===== src/rtl/one_counter_pkg.sv =====
// Shared definitions for the ones-counter controller and datapath:
// ALU operation codes, controller state encoding and default register addresses.
package one_counter_pkg;

  typedef enum logic [3:0] {
    ALU_PASS = 4'h0,
    ALU_INC  = 4'h1,
    ALU_SHR  = 4'h2,
    ALU_ZERO = 4'h3
  } alu_op_e;

  typedef enum logic [2:0] {
    ST_IDLE = 3'd0,
    ST_LOAD = 3'd1,
    ST_SCAN = 3'd2,
    ST_OUT  = 3'd3,
    ST_DONE = 3'd4
  } state_e;

  localparam logic [3:0] R_DATA_DEF = 4'd0;
  localparam logic [3:0] R_CNT_DEF  = 4'd1;

  // A 16-bit word needs at most 16 shifts before it reaches zero.
  localparam logic [4:0] ITER_MAX = 5'd16;

endpackage


===== src/rtl/one_counter_ctrl.sv =====
// Controller for the ones-counter: load word, shift-and-count until zero, load Out, pulse Done.
// Start-to-Done latency is n+4 cycles (n = highest set bit index + 1); Start is ignored while Busy.
module one_counter_ctrl
  import one_counter_pkg::*;
#(
  parameter logic [3:0] R_DATA = R_DATA_DEF,
  parameter logic [3:0] R_CNT  = R_CNT_DEF
) (
  input  logic        CLK,
  input  logic        RST_N,
  input  logic        Start,
  input  logic [15:0] Datapath,
  output logic        IE,
  output logic [3:0]  WAA,
  output logic [3:0]  WAB,
  output logic [3:0]  RAA,
  output logic [3:0]  RAB,
  output logic        WEA,
  output logic        WEB,
  output logic        REA,
  output logic        REB,
  output logic [3:0]  S_ALU1,
  output logic [3:0]  S_ALU2,
  output logic        OE,
  output logic        Busy,
  output logic        Done
);

  state_e     state_q, state_d;
  logic [4:0] iter_q, iter_d;
  logic       scan_exit;

  always_ff @(posedge CLK) begin
    if (!RST_N) begin
      state_q <= ST_IDLE;
      iter_q  <= 5'd0;
    end else begin
      state_q <= state_d;
      iter_q  <= iter_d;
    end
  end

  // The iteration guard only matters if the datapath misbehaves; normally the word hits zero first.
  assign scan_exit = (Datapath == 16'h0000) || (iter_q >= ITER_MAX);

  always_comb begin
    state_d = state_q;
    iter_d  = iter_q;
    IE      = 1'b0;
    WAA     = 4'd0;
    WAB     = 4'd0;
    RAA     = 4'd0;
    RAB     = 4'd0;
    WEA     = 1'b0;
    WEB     = 1'b0;
    REA     = 1'b0;
    REB     = 1'b0;
    S_ALU1  = ALU_PASS;
    S_ALU2  = ALU_PASS;
    OE      = 1'b0;
    Done    = 1'b0;

    case (state_q)
      ST_IDLE: begin
        if (Start) state_d = ST_LOAD;
      end
      ST_LOAD: begin
        IE      = 1'b1;
        WAB     = R_DATA;
        WEB     = 1'b1;
        WAA     = R_CNT;
        WEA     = 1'b1;
        S_ALU1  = ALU_ZERO;
        iter_d  = 5'd0;
        state_d = ST_SCAN;
      end
      ST_SCAN: begin
        RAB = R_DATA;
        REB = 1'b1;
        RAA = R_CNT;
        REA = 1'b1;
        if (scan_exit) begin
          state_d = ST_OUT;
        end else begin
          S_ALU1 = ALU_INC;
          WAA    = R_CNT;
          WEA    = Datapath[0];
          S_ALU2 = ALU_SHR;
          WAB    = R_DATA;
          WEB    = 1'b1;
          iter_d = iter_q + 5'd1;
        end
      end
      ST_OUT: begin
        RAA     = R_CNT;
        REA     = 1'b1;
        S_ALU1  = ALU_PASS;
        OE      = 1'b1;
        state_d = ST_DONE;
      end
      ST_DONE: begin
        Done    = 1'b1;
        state_d = ST_IDLE;
      end
      default: state_d = ST_IDLE;
    endcase
  end

  assign Busy = (state_q != ST_IDLE);

endmodule

===== config.mk =====
export PLATFORM = asap7
export DESIGN_NAME = one_counter_ctrl
export DESIGN_NICKNAME = d
export VERILOG_FILES = /design/src/rtl/one_counter_pkg.sv /design/src/rtl/one_counter_ctrl.sv
export SDC_FILE = /design/constraint.sdc
export NUM_CORES = 1
export LEC_CHECK = 0
export BUFFER_PORTS_ARGS = -buffer_cell BUFx2_ASAP7_75t_R
export CORE_ASPECT_RATIO = 0.8
export CORE_MARGIN = 1
export CORE_UTILIZATION = 41
export CORNER = WC
export DETAILED_ROUTE_END_ITERATION = 16
export PLACE_DENSITY = 0.8
export SLEW_MARGIN = 40
export SYNTH_ARGS = -nofsm -noshare
export SYNTH_HDL_FRONTEND = slang
export SYNTH_SLANG_ARGS = --single-unit

===== constraint.sdc =====
# times in ps, capacitances in fF
create_clock -name CLK -period 450 [get_ports CLK]
set_input_delay 0 -clock CLK [delete_from_list [all_inputs] [get_ports CLK]]
set_output_delay 0 -clock CLK [all_outputs]
set_load 2 [all_outputs]

After elaboration in Yosys (flattened, before gate mapping)

Index checks and enable logic that the tools add are counted.

Eq/ne operators: 7
Multiplexer cells: 20
Add/subtract/negate cells: 1
Order comparisons: 1
Reduce and logical (&&, ||, !) cells: 8

Operator list:

| operator              | count |
|---|---|
| $logic_not A16 Y1     | 1 |
| $pmux W3 S4           | 1 |
| $pmux W5 S2           | 1 |
| $mux W1               | 9 |
| $eq A3 B2 Y1 const B  | 2 |
| $mux W3               | 2 |
| $ne A2 B2 Y1 const B  | 3 |
| $pmux W1 S2           | 3 |
| $add A5 B1 Y5 const B | 1 |
| $ge A5 B5 Y1 const B  | 1 |
| $mux W5               | 1 |
| $mux W2               | 2 |
| $pmux W2 S2           | 1 |
| $reduce_and A2 Y1     | 2 |
| $eq A3 B1 Y1 const B  | 1 |
| $eq A3 B3 Y1 const B  | 1 |
| $logic_not A3 Y1      | 1 |
| $reduce_bool A3 Y1    | 1 |
| $reduce_bool A2 Y1    | 1 |
| $reduce_or A2 Y1      | 1 |
| $logic_or A1 B1 Y1    | 1 |

Output and inout bits: 32
Register bits: 8

Logic depth before layout (Yosys ltp)

Gate-level depths: netlist of the first run.

Word-level depth: 4
Mapped depth: 7

Worst setup path after synthesis of the first run

OpenSTA, ideal clock, no wires.

Kind: register to register
Start point: register state_q[2]
End point: register iter_q[1]
Path slack: 64.1 ps
Period minus slack after synthesis: 385.9 ps
Data arrival time: 357.7 ps
Path buffers: 1
Setup time: 28.2 ps
Stages on the path, launching flop included: 8
Data required time: 421.8 ps
Path through: DFFHQNx1 -> INVx1 -> OR3x1 -> INVx1 -> OA211x2 -> BUFx6f -> AND3x1 -> OA21x2

Cells in the longest elaborated chain, start to end: 3
Elaborated cells on any way between the ends: 6
Those cells by class: eq/ne (3); mux (1); reduce/logical (2)

RTL lines:

| item                                                                       | RTL line               | RTL |
|---|---|---|
| start: declaration                                                         | one_counter_ctrl.sv:29 | `state_e state_q, state_d;` |
| start signal: assignment                                                   | one_counter_ctrl.sv:38 | `state_q <= state_d;` |
| $eq A3 B2 Y1 / $eq A3 B1 Y1 (equally long branches)                        | one_counter_ctrl.sv:63 | `case (state_q)` |
| $ne A2 B2 Y1 (no source line) / $reduce_bool A2 Y1 (equally long branches) | -                      |  |
| $reduce_and A2 Y1 (no source line)                                         | -                      |  |
| end signal: assignment                                                     | one_counter_ctrl.sv:39 | `iter_q <= iter_d;` |
| end: declaration                                                           | one_counter_ctrl.sv:30 | `logic [4:0] iter_q, iter_d;` |

Several ways; a longest one is shown, not always the timed one.
A chain may end at the register's enable or synchronous reset.

Worst setup path after layout of the first run

Start point: register state_q[0]
End point: output WAA[0]

Cells in the longest elaborated chain, start to end: 2
Elaborated cells on any way between the ends: 3
Those cells by class: eq/ne (2); mux (1)

RTL lines:

| item                                                | RTL line               | RTL |
|---|---|---|
| $eq A3 B2 Y1 / $eq A3 B1 Y1 (equally long branches) | one_counter_ctrl.sv:63 |  |
| $pmux W1 S2 *                                       | one_counter_ctrl.sv:63 |  |
| end: declaration                                    | one_counter_ctrl.sv:14 | `output logic [3:0] WAA,` |

Mark *: on every way between the ends. The rest lies on a longest branch, timed or not.

==> results.md, run 1 <==
Critical path:
- On the critical path, the stage with the largest delay is an instance of DFFHQNx1.
- The number of logic stages on the critical path including buffering is 6.
- The required time of the critical path is 450 ps.
- The critical path goes through INVx1 > OR3x1 > INVx1 > OA211x2 > OR2x4 > BUFx2.
- Among cell families on the critical path, the largest total delay comes from buffers and inverters.
- The worst register-to-register path has a depth of 7.
- In this run the critical register-to-register path is launched from state_q[0]$_SDFFE_PN0P_.
- The reg-to-reg endpoint is iter_q[3]$_SDFFE_PN0P_.
- The number of buffers and inverters on the critical path is 3.
- STA classifies the critical path startpoint as a flop.
- The type of destination of the critical path is a primary output.
- The kind of critical path is reg -> out.
- Data arrives at the worst endpoint at 421 ps.
- The highest net fanout along the worst path is 5.
- The reg2reg setup slack is 31 ps.
- In this design, the critical path's most frequently occurring cell is INVx1.
- The largest single stage delay on the critical path is 96 ps.

CTS:
- The longest clock path from root to sink contains 2 buffers.
- The CTS tree is built.
- Clock tree synthesis inserted a total of 3 buffers.
- The post-cts repair resize count is 0.
- Clock-pin slew was measured on the worst setup and hold paths at 24 ps.
- For the worst-skew pair, the clock arrives at the later sink with an insertion delay of 56 ps.
- In this run the number of H-tree levels came out at 1.
- The buffer cell driving the clock tree root is BUFx2.
- CTS saw 8 sinks.

Timing:
- Of the available clock period, the critical path in the final layout requires 93.6%.
- Adding up every negative setup slack in the final design gives 0 ps.
- Setup repair after global routing left no endpoint under its margin.
- The number of slew-limit violations in the final report came to 0.
- For the pin with the worst max-slew slack, the measured transition is 91.2 ps.
- The remaining max-slew budget at the tightest pin is 71.5%.
- The final hold violation count is 0.
- The number of endpoints failing setup at the final stage is 0.
- The worst-case clock skew is 2.82 ps.
- The shortest clock period the worst path allows after layout is 421 ps.
- The maximum clock frequency is 2380 MHz.

Power and ir drop:
- The total power of the final layout is 0.0556 mW.
- Across the VDD grid, the largest voltage drop is 1430 µV.
- The power per cell area is 4960 mW/mm².
- The static leakage is 129 nW.

GRT:
- The sum of overflow across all layers after global routing is 0.
- The global-route wire length before repair is 305 µm.
- The largest net degree at the start of global routing is 12.
- The number of global-route vias before repair is 846.
- The global-route usage over all layers is 5.58%.

Synth:
- Synthesis inferred 8 register bits.
- The sequential cell area fraction in the yosys report is 26.5%.
- Synthesis produced 86 cells.
- The cell area that synthesis handed to floorplanning was 8.79 µm².
- For this run, the number of Yosys warnings is 1.
- The synthesized netlist contains 19 unique library cells.
- The average instance in the mapped netlist occupies 0.102 µm².

Cells and area:
- The layout overhead on the synthesized area is 27.4%.
- The commonest non-fill, non-tap cell in the layout is BUFx2.
- The repair_antennas step left the layout with diodes totalling 0.
- The final layout contains 137 nets.
- The number of fill cells in the layout is 125.
- The final non-filler cell total is 146.
- In the final layout, the multi-input gates occupy 3.81 µm².
- Cells with a size suffix above 1 make up 40.5% of the layout.
- The register cell area after layout is 2.33 µm².
- In the layout the commonest cells are BUFx2, TIELOx1, INVx1, DFFHQNx1, AND3x1.

Floorplan:
- The region available for standard cell placement spans 20.8 µm².
- The initial utilization of the core area, before any placement, comes to 42.3%.
- The chip width is 7.18 µm.
- Row generation in the floorplan step produced 15 rows.
- Measured along the y axis, the die boundary spans 6.14 µm.
- The die footprint is 44.1 µm².
- During I/O placement, the number of pins put on the boundary was 51.

Placement:
- The congestion estimate from routability-driven global placement came to 0.480.
- The placed instance count is 139.
- Once detailed placement completed, the half-perimeter wirelength came to 168 µm.
- The count of buffers added on input and output ports is 31.

Worst hold path:
- In this run the worst hold path is classified as in -> reg.
- The startpoint identified for the worst hold timing path is Start.
- The endpoint of the worst hold path is state_q[2]$_SDFFE_PN0P_.
- The cell depth of the worst min-delay path is 4.

Detailed routing:
- The count of nets left with antenna violations after detail routing is 0.
- Dividing the detail-routed via count by the number of cells gives 5.71.
- Dividing the detail-routed wire length by the instance count gives 1.38 µm.
- The pre-antenna-repair detailed-routing pass consisted of 2 iterations.
- The final routed wirelength across all metal layers is 201 µm.
- Detailed routing inserted a total of 833 vias.
- In this run, the number of DRC markers left after iteration 0 of detailed routing was 16.
- After detailed routing, the number of remaining DRC violations is 0.

Run status:
- The flow ran to the end, and the final reports show no timing, DRC or antenna violations.

Run:
- The total of max-cap violations is 0.
[per-layer routing]
layer	global-route usage (%)	vias up	wire, µm
M1	-	308	-
M2	9.01	393	52
M3	10.1	97	82
M4	4.63	35	40
M5	4.20	0	25
M6	0	0	0
M7	0	-	0
[timing repair]
action / 4_1_cts / 5_1_grt
hold buffers: 1 / 0
endpoints found under the setup margin: 0 / 3
setup buffers: 0 / 3
hold endpoints to repair: 6 / 0
[area by class of cell]
| cell class | instances | share of cell area [%] |
|---|---|---|
| Sequential cell | 8 | 20.8 |
| Tap cell | 30 | 7.81 |
| Inverter | 13 | 5.08 |
| Multi-Input combinational cell | 38 | 34.0 |
| Clock buffer | 3 | 1.95 |
| Tie cell | 19 | 7.42 |
| Timing Repair Buffer | 35 | 22.9 |
[stage by stage]
stage	utilization, %	setup WS, ps	hold WS, ps	instance area (µm²)
2_1_floorplan	-	64.1	2.86	9.58
3_3_place_gp	51.4	50.0	46.2	10.7
3_5_place_dp	51.4	38.6	45.8	10.7
4_1_cts	52.8	9.26	4.52	11.0
5_1_grt	53.9	20.0	3.08	11.2
6_report	53.9	29.0	5.01	11.2
[worst max path at each step]
stage	from	to	slack, ps
floorplan	state_q[2]$_SDFFE_PN0P_	iter_q[1]$_SDFFE_PN0P_	64
global placement	state_q[2]$_SDFFE_PN0P_	iter_q[3]$_SDFFE_PN0P_	50
detailed placement	state_q[2]$_SDFFE_PN0P_	iter_q[3]$_SDFFE_PN0P_	39
CTS	state_q[2]$_SDFFE_PN0P_	WEB	9
global route	state_q[0]$_SDFFE_PN0P_	WEB	20
finish	state_q[0]$_SDFFE_PN0P_	WAA[0]	29
[where the power goes]
part	total [mW]	switching (mW)	internal (mW)	leakage (nW)
clock	0.0111	0.00576	0.00530	2.83
sequential	0.0201	0.00151	0.0185	20.7
combinational	0.0244	0.0133	0.0110	106
total	0.0556	0.0205	0.0349	129
[synth_stat cells, drive strengths merged]
cell,instances,area (µm²)
AND2,1,0.0875
OAI21,1,0.117
OR3,5,0.437
OR5,3,0.350
AOI21,3,0.350
BUF,26,2.04
AO21,2,0.175
NAND2,1,0.0875
TIELO,1,0.0437
INV,13,0.569
AND3,7,0.612
OA211,4,0.467
OR4,4,0.408
DFFHQN,8,2.33
OA21,3,0.306
AND5,1,0.117
NOR2,2,0.175
OR2,1,0.117
[registers in the layout (all words and copies together), names as in the netlist]
register,cells
iter_q,5
state_q,3
[cells by family (layout without fill, tap and decap cells)]
| group | count (synthesis) | in the layout | synth area share (%) |
|---|---|---|---|
| buffers and inverters | 39 | 51 | 29.7 |
| AO/OA/AOI/OAI | 13 | 13 | 16.1 |
| flip-flops | 8 | 8 | 26.5 |
| AND/OR/NAND/NOR | 25 | 25 | 27.2 |
| other | 1 | 19 | 0.498 |
[tightest hold or removal path: cells and delay by family]
family / cells / cell delay (ps)
buffers and inverters: 2 / 34
AO/OA/AOI/OAI: 1 / 23
AND/OR/NAND/NOR: 1 / 26
(Power assumes the default switching activity.)
==> run 2: changes to the inputs <==
- CELL_PAD_IN_SITES_DETAIL_PLACEMENT: not set -> 0
- CELL_PAD_IN_SITES_GLOBAL_PLACEMENT: not set -> 1
- CORE_UTILIZATION: 41 -> 28
- PLACE_DENSITY: 0.8 -> not set
- PLACE_DENSITY_LB_ADDON: not set -> 0.1
- REMOVE_ABC_BUFFERS: not set -> 1
==> run 2 against run 1 <==
Utilization down 16 points. Largest cell class unchanged. Critical path depth is the same. Die area is 31% higher. Largest power group unchanged. Non-clock buffer count is 2 higher. Clock power about the same. Maximum frequency decreased by 1.7%. Register-to-register slack better by 14 ps. Wire length fell by 1.0%. Cell area grew 2.7%. Sequential share of layout area shrank 0.55 points.
==> results.md, run 2 (synthesis results as in run 1) <==
Power and ir drop:
- The proportion of power drawn by combinational gates was 44.4% (+0.4 points).
- The static leakage was 132 nW (+2.1%).
- The design internal power came to 0.0352 mW (+1.0%).
- The sequential group share of total power is 35.9% (-0.2 points).
- The net switching share of the total power is 36.3% (-0.63 points).
- The maximum vdd drop came to 819 µV (-43%).
- The net switching power came to 0.0202 mW (-1.7%).
- The clock power share is 19.7% (-0.2 points).
- The power per cell area is 4830 mW/mm² (-2.6%).

Critical path:
- The critical path is of the reg -> out type.
- The cell count of the worst reg-to-reg path is 7 (unchanged).
- STA classifies the critical path endpoint as a primary output.
- The arrival time at the worst endpoint came to 428 ps (+7 ps).
- The highest net fanout along the worst path is 10 (+5).
- The required time of the critical path came to 450 ps (about the same).
- STA classifies the critical path startpoint as a flop.

Timing:
- The number of endpoints failing setup at the final stage is 0 (unchanged).
- Setup repair after global routing left no endpoint under its margin.
- The maximum clock frequency is 2340 MHz (-1.7%).
- The worst-case clock skew was 2.85 ps (+0.0292 ps).
- The remaining max-slew budget at the tightest pin is 72.7% (+1.2 points).
- The sum of negative setup slack is 0 ps (unchanged).
- The final critical-path share of the clock period came to 95.1% (+1.6 points).
- The transition time at the pin with the least slew margin is 87.3 ps (-3.96 ps).
- The number of slew-limit violations in the final report is 0 (unchanged).
- The final hold violation count was 0 (unchanged).
- The shortest clock period the worst path allows after layout is 428 ps (+7.07 ps).

CTS:
- The maximum clock path buffer count is 2 (unchanged).
- The clock-pin slew on the worst setup and hold paths came to 24 ps (about the same).
- The H-tree depth is 1 (unchanged).
- The CTS tree is built.
- The clock insertion delay at the later pin of the skew report is 55 ps (about the same).
- The root buffer cell chosen for the clock tree is BUFx2.
- The CTS buffer count is 3 (unchanged).
- The number of sinks handled by clock tree synthesis came to 8 (unchanged).

Detailed routing:
- The post-detailed-route via-to-cell ratio was 4.99 (-12%).
- The count of nets left with antenna violations after detail routing was 0 (unchanged).
- The DRC violation total after the first TritonRoute iteration is 9 (-7).
- The number of vias after detailed routing came to 769 (-7.7%).
- The total DRC errors in the routed layout is 0 (unchanged).
- The final routed wirelength across all metal layers is 199 µm (-1.0%).
- The number of optimization iterations in the first detailed-route pass is 2 (unchanged).
- The routed length per placed instance is 1.29 µm (-6.1%).

Cells and area:
- The number of antenna repair diodes is 0 (unchanged).
- The number of flip-flops under the largest register name is 5 (unchanged).
- Compared with the post-synthesis result, the final layout area differs by 30.8%.
- The final non-filler cell total is 154 (+5.5%).
- The largest register by flop count is iter_q.
- The layout cell share with drive strength beyond 1 came to 41.5% (+1.0 points).
- In the final layout, the registers with the most flip-flops are iter_q: 5 flops, state_q: 3 flops.
- The top cell types in the final layout, fill and taps aside, are BUFx2, TIELOx1, INVx1, DFFHQNx1, AND3x1.
- The commonest non-fill, non-tap cell in the layout is BUFx2.
- The net count of the finished layout is 139 (+1.5%).

GRT:
- The largest net degree at the start of global routing is 12 (unchanged).
- The number of global-route vias before repair is 790 (-6.6%).
- The sum of overflow across all layers after global routing is 0 (unchanged).
- The global-route wire length before repair is 314 µm (+3.0%).
- The global-route usage over all layers is 4.32% (-1.3 points).

Floorplan:
- The number of placed I/O pins is 51 (unchanged).
- The initial cell density of the core came to 29.1% (-13 points).
- The chip width is 8.26 µm (+15%).
- The die footprint came to 57.9 µm² (+31%).
- The total number of placement rows is 18 (+3).
- The area inside the core boundary came to 30.2 µm² (+45%).
- The die height came to 7.01 µm (+14%).

Worst hold path:
- The worst hold path belongs to the class in -> reg.
- The cell depth of the worst min-delay path is 4 (unchanged).

Placement:
- The placed instance count was 146 (+5.0%).
- The final estimated routing congestion in global placement is 0.495 (+3.1%).
- The half-perimeter wire length after placement was 171 µm (+1.7%).
- The count of port buffers added during placement came to 31 (unchanged).

Run status:
- The flow ran to the end, and the final reports show no timing, DRC or antenna violations.

Run:
- The total of max-cap violations is 0 (unchanged).
-- run 2: changes by cell type in the layout (fill, tap and decap cells not counted) --
| cell | delta |
|---|---|
| BUFx2 | +3 |
| BUFx3 | -1 |
-- run 2: through the flow --
| step | setup WS (ps) | total power [mW] | hold WS [ps] | area [µm²] | utilization (%) |
|---|---|---|---|---|---|
| floorplan | 39.6 | 0.0347 | 2.86 | 7.54 | - |
| global placement | 50.6 | 0.0441 | 47.3 | 10.9 | 36.2 |
| detailed placement | 43.8 | 0.0439 | 47.0 | 10.9 | 36.2 |
| CTS | 13.4 | 0.0548 | 3.12 | 11.2 | 37.1 |
| global route | 2.76 | 0.0582 | 3.14 | 11.5 | 38.1 |
| finish | 22.0 | 0.0556 | 3.44 | 11.5 | 38.1 |
-- run 2: routing by layer --
metal | vias to the layer above | share of wire (%) | GRT usage [%] | wire, µm
M1 | 312 | - | - | -
M2 | 357 | 36 | 7.86 | 71
M3 | 67 | 39 | 6.78 | 77
M4 | 33 | 13 | 4.11 | 26
M5 | 0 | 12 | 3.12 | 24
M6 | 0 | 0 | 0 | 0
M7 | - | 0 | 0 | 0
-- run 2: final cells by class --
type	count	area, µm²
fill	175	18.7
multi-input combinational	38	3.81
timing repair buffer	37	2.70
sequential	8	2.33
tap	36	1.05
tie	19	0.831
inverter	13	0.569
clock buffer	3	0.219
-- run 2: worst max-delay path, stage by stage, from the launching register on --
cell and delay (ps):
DFFHQNx1 93, INVx1 37, OR3x1 38, INVx1 27, OA211x2 82, OR2x4 59
BUFx2 36
-- run 2: what timing repair did --
item                                    CTS  global route
hold buffers                              1             0
resized for setup                         0             0
endpoints found under the hold margin     6             0
setup buffers                             0             4
endpoints found under the setup margin    0             3
-- run 2: power by group through the flow --
stage / clock network [mW] / logic, mW / registers [mW]
after floorplan: 0 / 0.0143 / 0.0204
final: 0.0109 / 0.0247 / 0.0200
after global routing: 0.0121 / 0.0259 / 0.0201
after detailed placement: 0 / 0.0234 / 0.0205
after global placement: 0 / 0.0236 / 0.0205
after CTS: 0.0112 / 0.0236 / 0.0200
-- run 2: worst paths after layout --
check / from / to / slack (ps)
setup / recovery: state_q[0]$_SDFFE_PN0P_ / WEB / 22
hold / removal: Start / state_q[2]$_SDFFE_PN0P_ / 3
hold reg to reg: state_q[0]$_SDFFE_PN0P_ / state_q[0]$_SDFFE_PN0P_ / 95
setup reg to reg: state_q[0]$_SDFFE_PN0P_ / iter_q[2]$_SDFFE_PN0P_ / 45
==> run 3: changes to the inputs <==
- PLACE_DENSITY: not set -> 0.84
- PLACE_DENSITY_LB_ADDON: 0.1 -> not set
==> run 3 against run 2 <==
Total power about the same. Cell area decreased by 1.8%. Worst setup slack improved by 3.6 ps. Die area unchanged. Sequential share of layout area increased by 0.37 points. Global-route usage about the same. Maximum frequency increased by 0.85%. Count of clock-buffer cells in the layout unchanged. Worst hold slack got worse by 2.7 ps. Cell count decreased by 1.9%. Utilization decreased by 0.68 points. Combinational power decreased by 2%. Largest cell class unchanged.
==> results.md, run 3 (synthesis results as in run 1) <==
Cells and area:
- In the final layout, the registers with the most flip-flops are iter_q: 5 flops, state_q: 3 flops.
- The net count of the finished layout is 136 (-2.2%).
- The number of antenna repair diodes is 0 (unchanged).
- The number of fill cells in the layout came to 154 (-12%).
- From synthesis to final layout, the design area changed by 28.5%.
- The commonest non-fill, non-tap cell in the layout is BUFx2.
- Leaving out fill and tap cells, the most frequent cells in the layout are BUFx2, TIELOx1, INVx1, DFFHQNx1, AND3x1.
- The final design instance area without fill is 11.3 µm² (-1.8%).
- Counting flops per register, the top entry is iter_q.
- The register cell area after layout was 2.33 µm² (unchanged).
- The final design utilization came to 37.4% (-0.68 points).
- The layout cell share with drive strength beyond 1 is 40.0% (-1.5 points).
- The number of flip-flops under the largest register name is 5 (unchanged).
- The multi-input logic area is 3.81 µm² (unchanged).

Worst hold path:
- In this run the most critical hold path is launched from Start.
- The path type of the worst min-delay path is in -> reg.

Critical path:
- The worst reg2reg path startpoint is state_q[2]$_SDFFE_PN0P_.
- The highest net fanout along the worst path came to 8 (-2).
- The arrival time at the worst endpoint was 465 ps (+37 ps).
- The critical path is of the reg -> reg type.
- STA classifies the critical path endpoint as a flop.
- The critical path launch point type is a flop.
- In this run the worst setup path begins at state_q[2]$_SDFFE_PN0P_.
- The required time of the critical path came to 491 ps (+41 ps).

Power and ir drop:
- The sequential group share of total power is 36.0% (about the same).
- The design internal power is 0.0348 mW (-1.1%).
- The total power of the final layout is 0.0556 mW (about the same).
- The clock power share is 20.4% (+0.7 points).
- The maximum vdd drop was 790 µV (-3.5%).
- The static leakage was 128 nW (-3.2%).
- The net switching power is 0.0206 mW (+2.1%).
- The proportion of power drawn by combinational gates is 43.5% (-0.9 points).
- The net switching share of the total power is 37.1% (+0.74 points).
- The power per cell area is 4920 mW/mm² (+1.8%).

Timing:
- The final hold violation count was 0 (unchanged).
- The sum of negative setup slack is 0 ps (unchanged).
- The transition time at the pin with the least slew margin came to 89.4 ps (+2.16 ps).
- The maximum clock frequency was 2360 MHz (+0.85%).
- The worst-case clock skew is 3.66 ps (+0.814 ps).
- Setup repair after global routing left no endpoint under its margin.
- The number of slew-limit violations in the final report is 0 (unchanged).
- The final critical-path share of the clock period came to 94.3% (-0.81 points).
- The shortest clock period the worst path allows after layout is 424 ps (-3.62 ps).
- The number of endpoints failing setup at the final stage was 0 (unchanged).
- The remaining max-slew budget at the tightest pin came to 72.1% (-0.68 points).

Floorplan:
- The total number of placement rows is 18 (unchanged).
- The area inside the core boundary was 30.2 µm² (unchanged).
- The die footprint is 57.9 µm² (unchanged).
- The number of placed I/O pins is 51 (unchanged).
- The initial cell density of the core was 29.1% (unchanged).
- The die height was 7.01 µm (unchanged).
- The chip width was 8.26 µm (unchanged).

Placement:
- The count of port buffers added during placement came to 31 (unchanged).
- The cell area reported after detailed placement is 10.8 µm² (-0.67%).
- The half-perimeter wire length after placement was 169 µm (-0.88%).
- The final estimated routing congestion in global placement was 0.526 (+6.3%).

GRT:
- The largest net degree at the start of global routing is 12 (unchanged).
- The global-route usage over all layers was 4.33% (+0.010 points).
- The number of global-route vias before repair is 768 (-2.8%).
- The global-route wire length before repair came to 319 µm (+1.6%).
- The sum of overflow across all layers after global routing is 0 (unchanged).

CTS:
- The CTS buffer count came to 3 (unchanged).
- The H-tree depth is 1 (unchanged).
- TritonCTS built the clock tree.
- The number of sinks handled by clock tree synthesis is 8 (unchanged).
- The buffer cell driving the clock tree root is BUFx2.
- The post-cts repair resize count is 0 (unchanged).
- The maximum clock path buffer count was 2 (unchanged).
- The clock-pin slew on the worst setup and hold paths is 25 ps (about the same).
- The clock insertion delay at the later pin of the skew report was 56 ps (about the same).

Detailed routing:
- The number of optimization iterations in the first detailed-route pass is 2 (unchanged).
- The DRC violation total after the first TritonRoute iteration is 6 (-3).
- The count of nets left with antenna violations after detail routing came to 0 (unchanged).
- The amount of wire on M3 after detailed routing is 64 µm (-17%).
- The wire length on M4 came to 53 µm (+100%).
- The routed length per placed instance was 1.30 µm (+0.96%).
- The final routed wirelength across all metal layers is 197 µm (-1.0%).
- The total DRC errors in the routed layout was 0 (unchanged).
- The post-detailed-route via-to-cell ratio is 5.03 (+0.79%).
- The wire length on M2 is 72 µm (+1.4%).
- The number of vias after detailed routing is 760 (-1.2%).

Run:
- The total of max-cap violations came to 0 (unchanged).

Run status:
- The flow ran to the end, and the final reports show no timing, DRC or antenna violations.
run 3: power groups by stage:
stage,Sequential (mW),Combinational [mW],Clock (mW)
floorplan,0.0204,0.0143,0
global placement,0.0205,0.0233,0
detailed placement,0.0206,0.0233,0
CTS,0.0200,0.0235,0.0112
global route,0.0201,0.0255,0.0119
finish,0.0200,0.0242,0.0114
run 3: final timing paths:
kind | end | slack, ps | cells past startpoint
worst min-delay path | state_q[2]$_SDFFE_PN0P_ | 0.7 | 4
worst min register to register | state_q[0]$_SDFFE_PN0P_ | 96 | 1
worst max register to register | iter_q[3]$_SDFFE_PN0P_ | 26 | 7
worst max-delay path | iter_q[3]$_SDFFE_PN0P_ | 26 | 7
run 3: timing repair:
item,CTS,global route
setup buffers,0,2
endpoints found under the setup margin,0,3
hold buffers,1,0
endpoints found under the hold margin,6,0
run 3: per-stage QoR:
stage / hold slack [ps] / instances / worst slack (ps)
6_report: 0.708 / 151 / 25.6
5_1_grt: 3.53 / 151 / 12.2
4_1_cts: 1.09 / 149 / 5.47
3_5_place_dp: 46.3 / 145 / 35.1
3_3_place_gp: 47.3 / 145 / 47.1
2_1_floorplan: 2.86 / 78 / 39.6
run 3: final cells by class:
cell class              instances  area share (%)
multi-input cells              38            33.7
repair buffers                 34            22.1
flip-flops and latches          8            20.6
well taps                      36            9.29
tie cells                      19            7.35
inverters                      13            5.03
clock buffers                   3            1.94
run 3: layer usage:
layer	vias up	GRT usage (%)	share of wire, %
M3	87	5.89	32
M6	0	0	0
M1	306	-	-
M5	0	0.836	3.0
M2	358	9.00	37
M4	9	6.20	27
M7	-	0	0
run 3: worst max-delay path, stage by stage (launching register included):
cell and delay [ps]:
DFFHQNx1 98, INVx1 34, OR3x1 58, INVx1 30, OA211x2 52, BUFx3 41
AND5x1 64, OA21x2 32
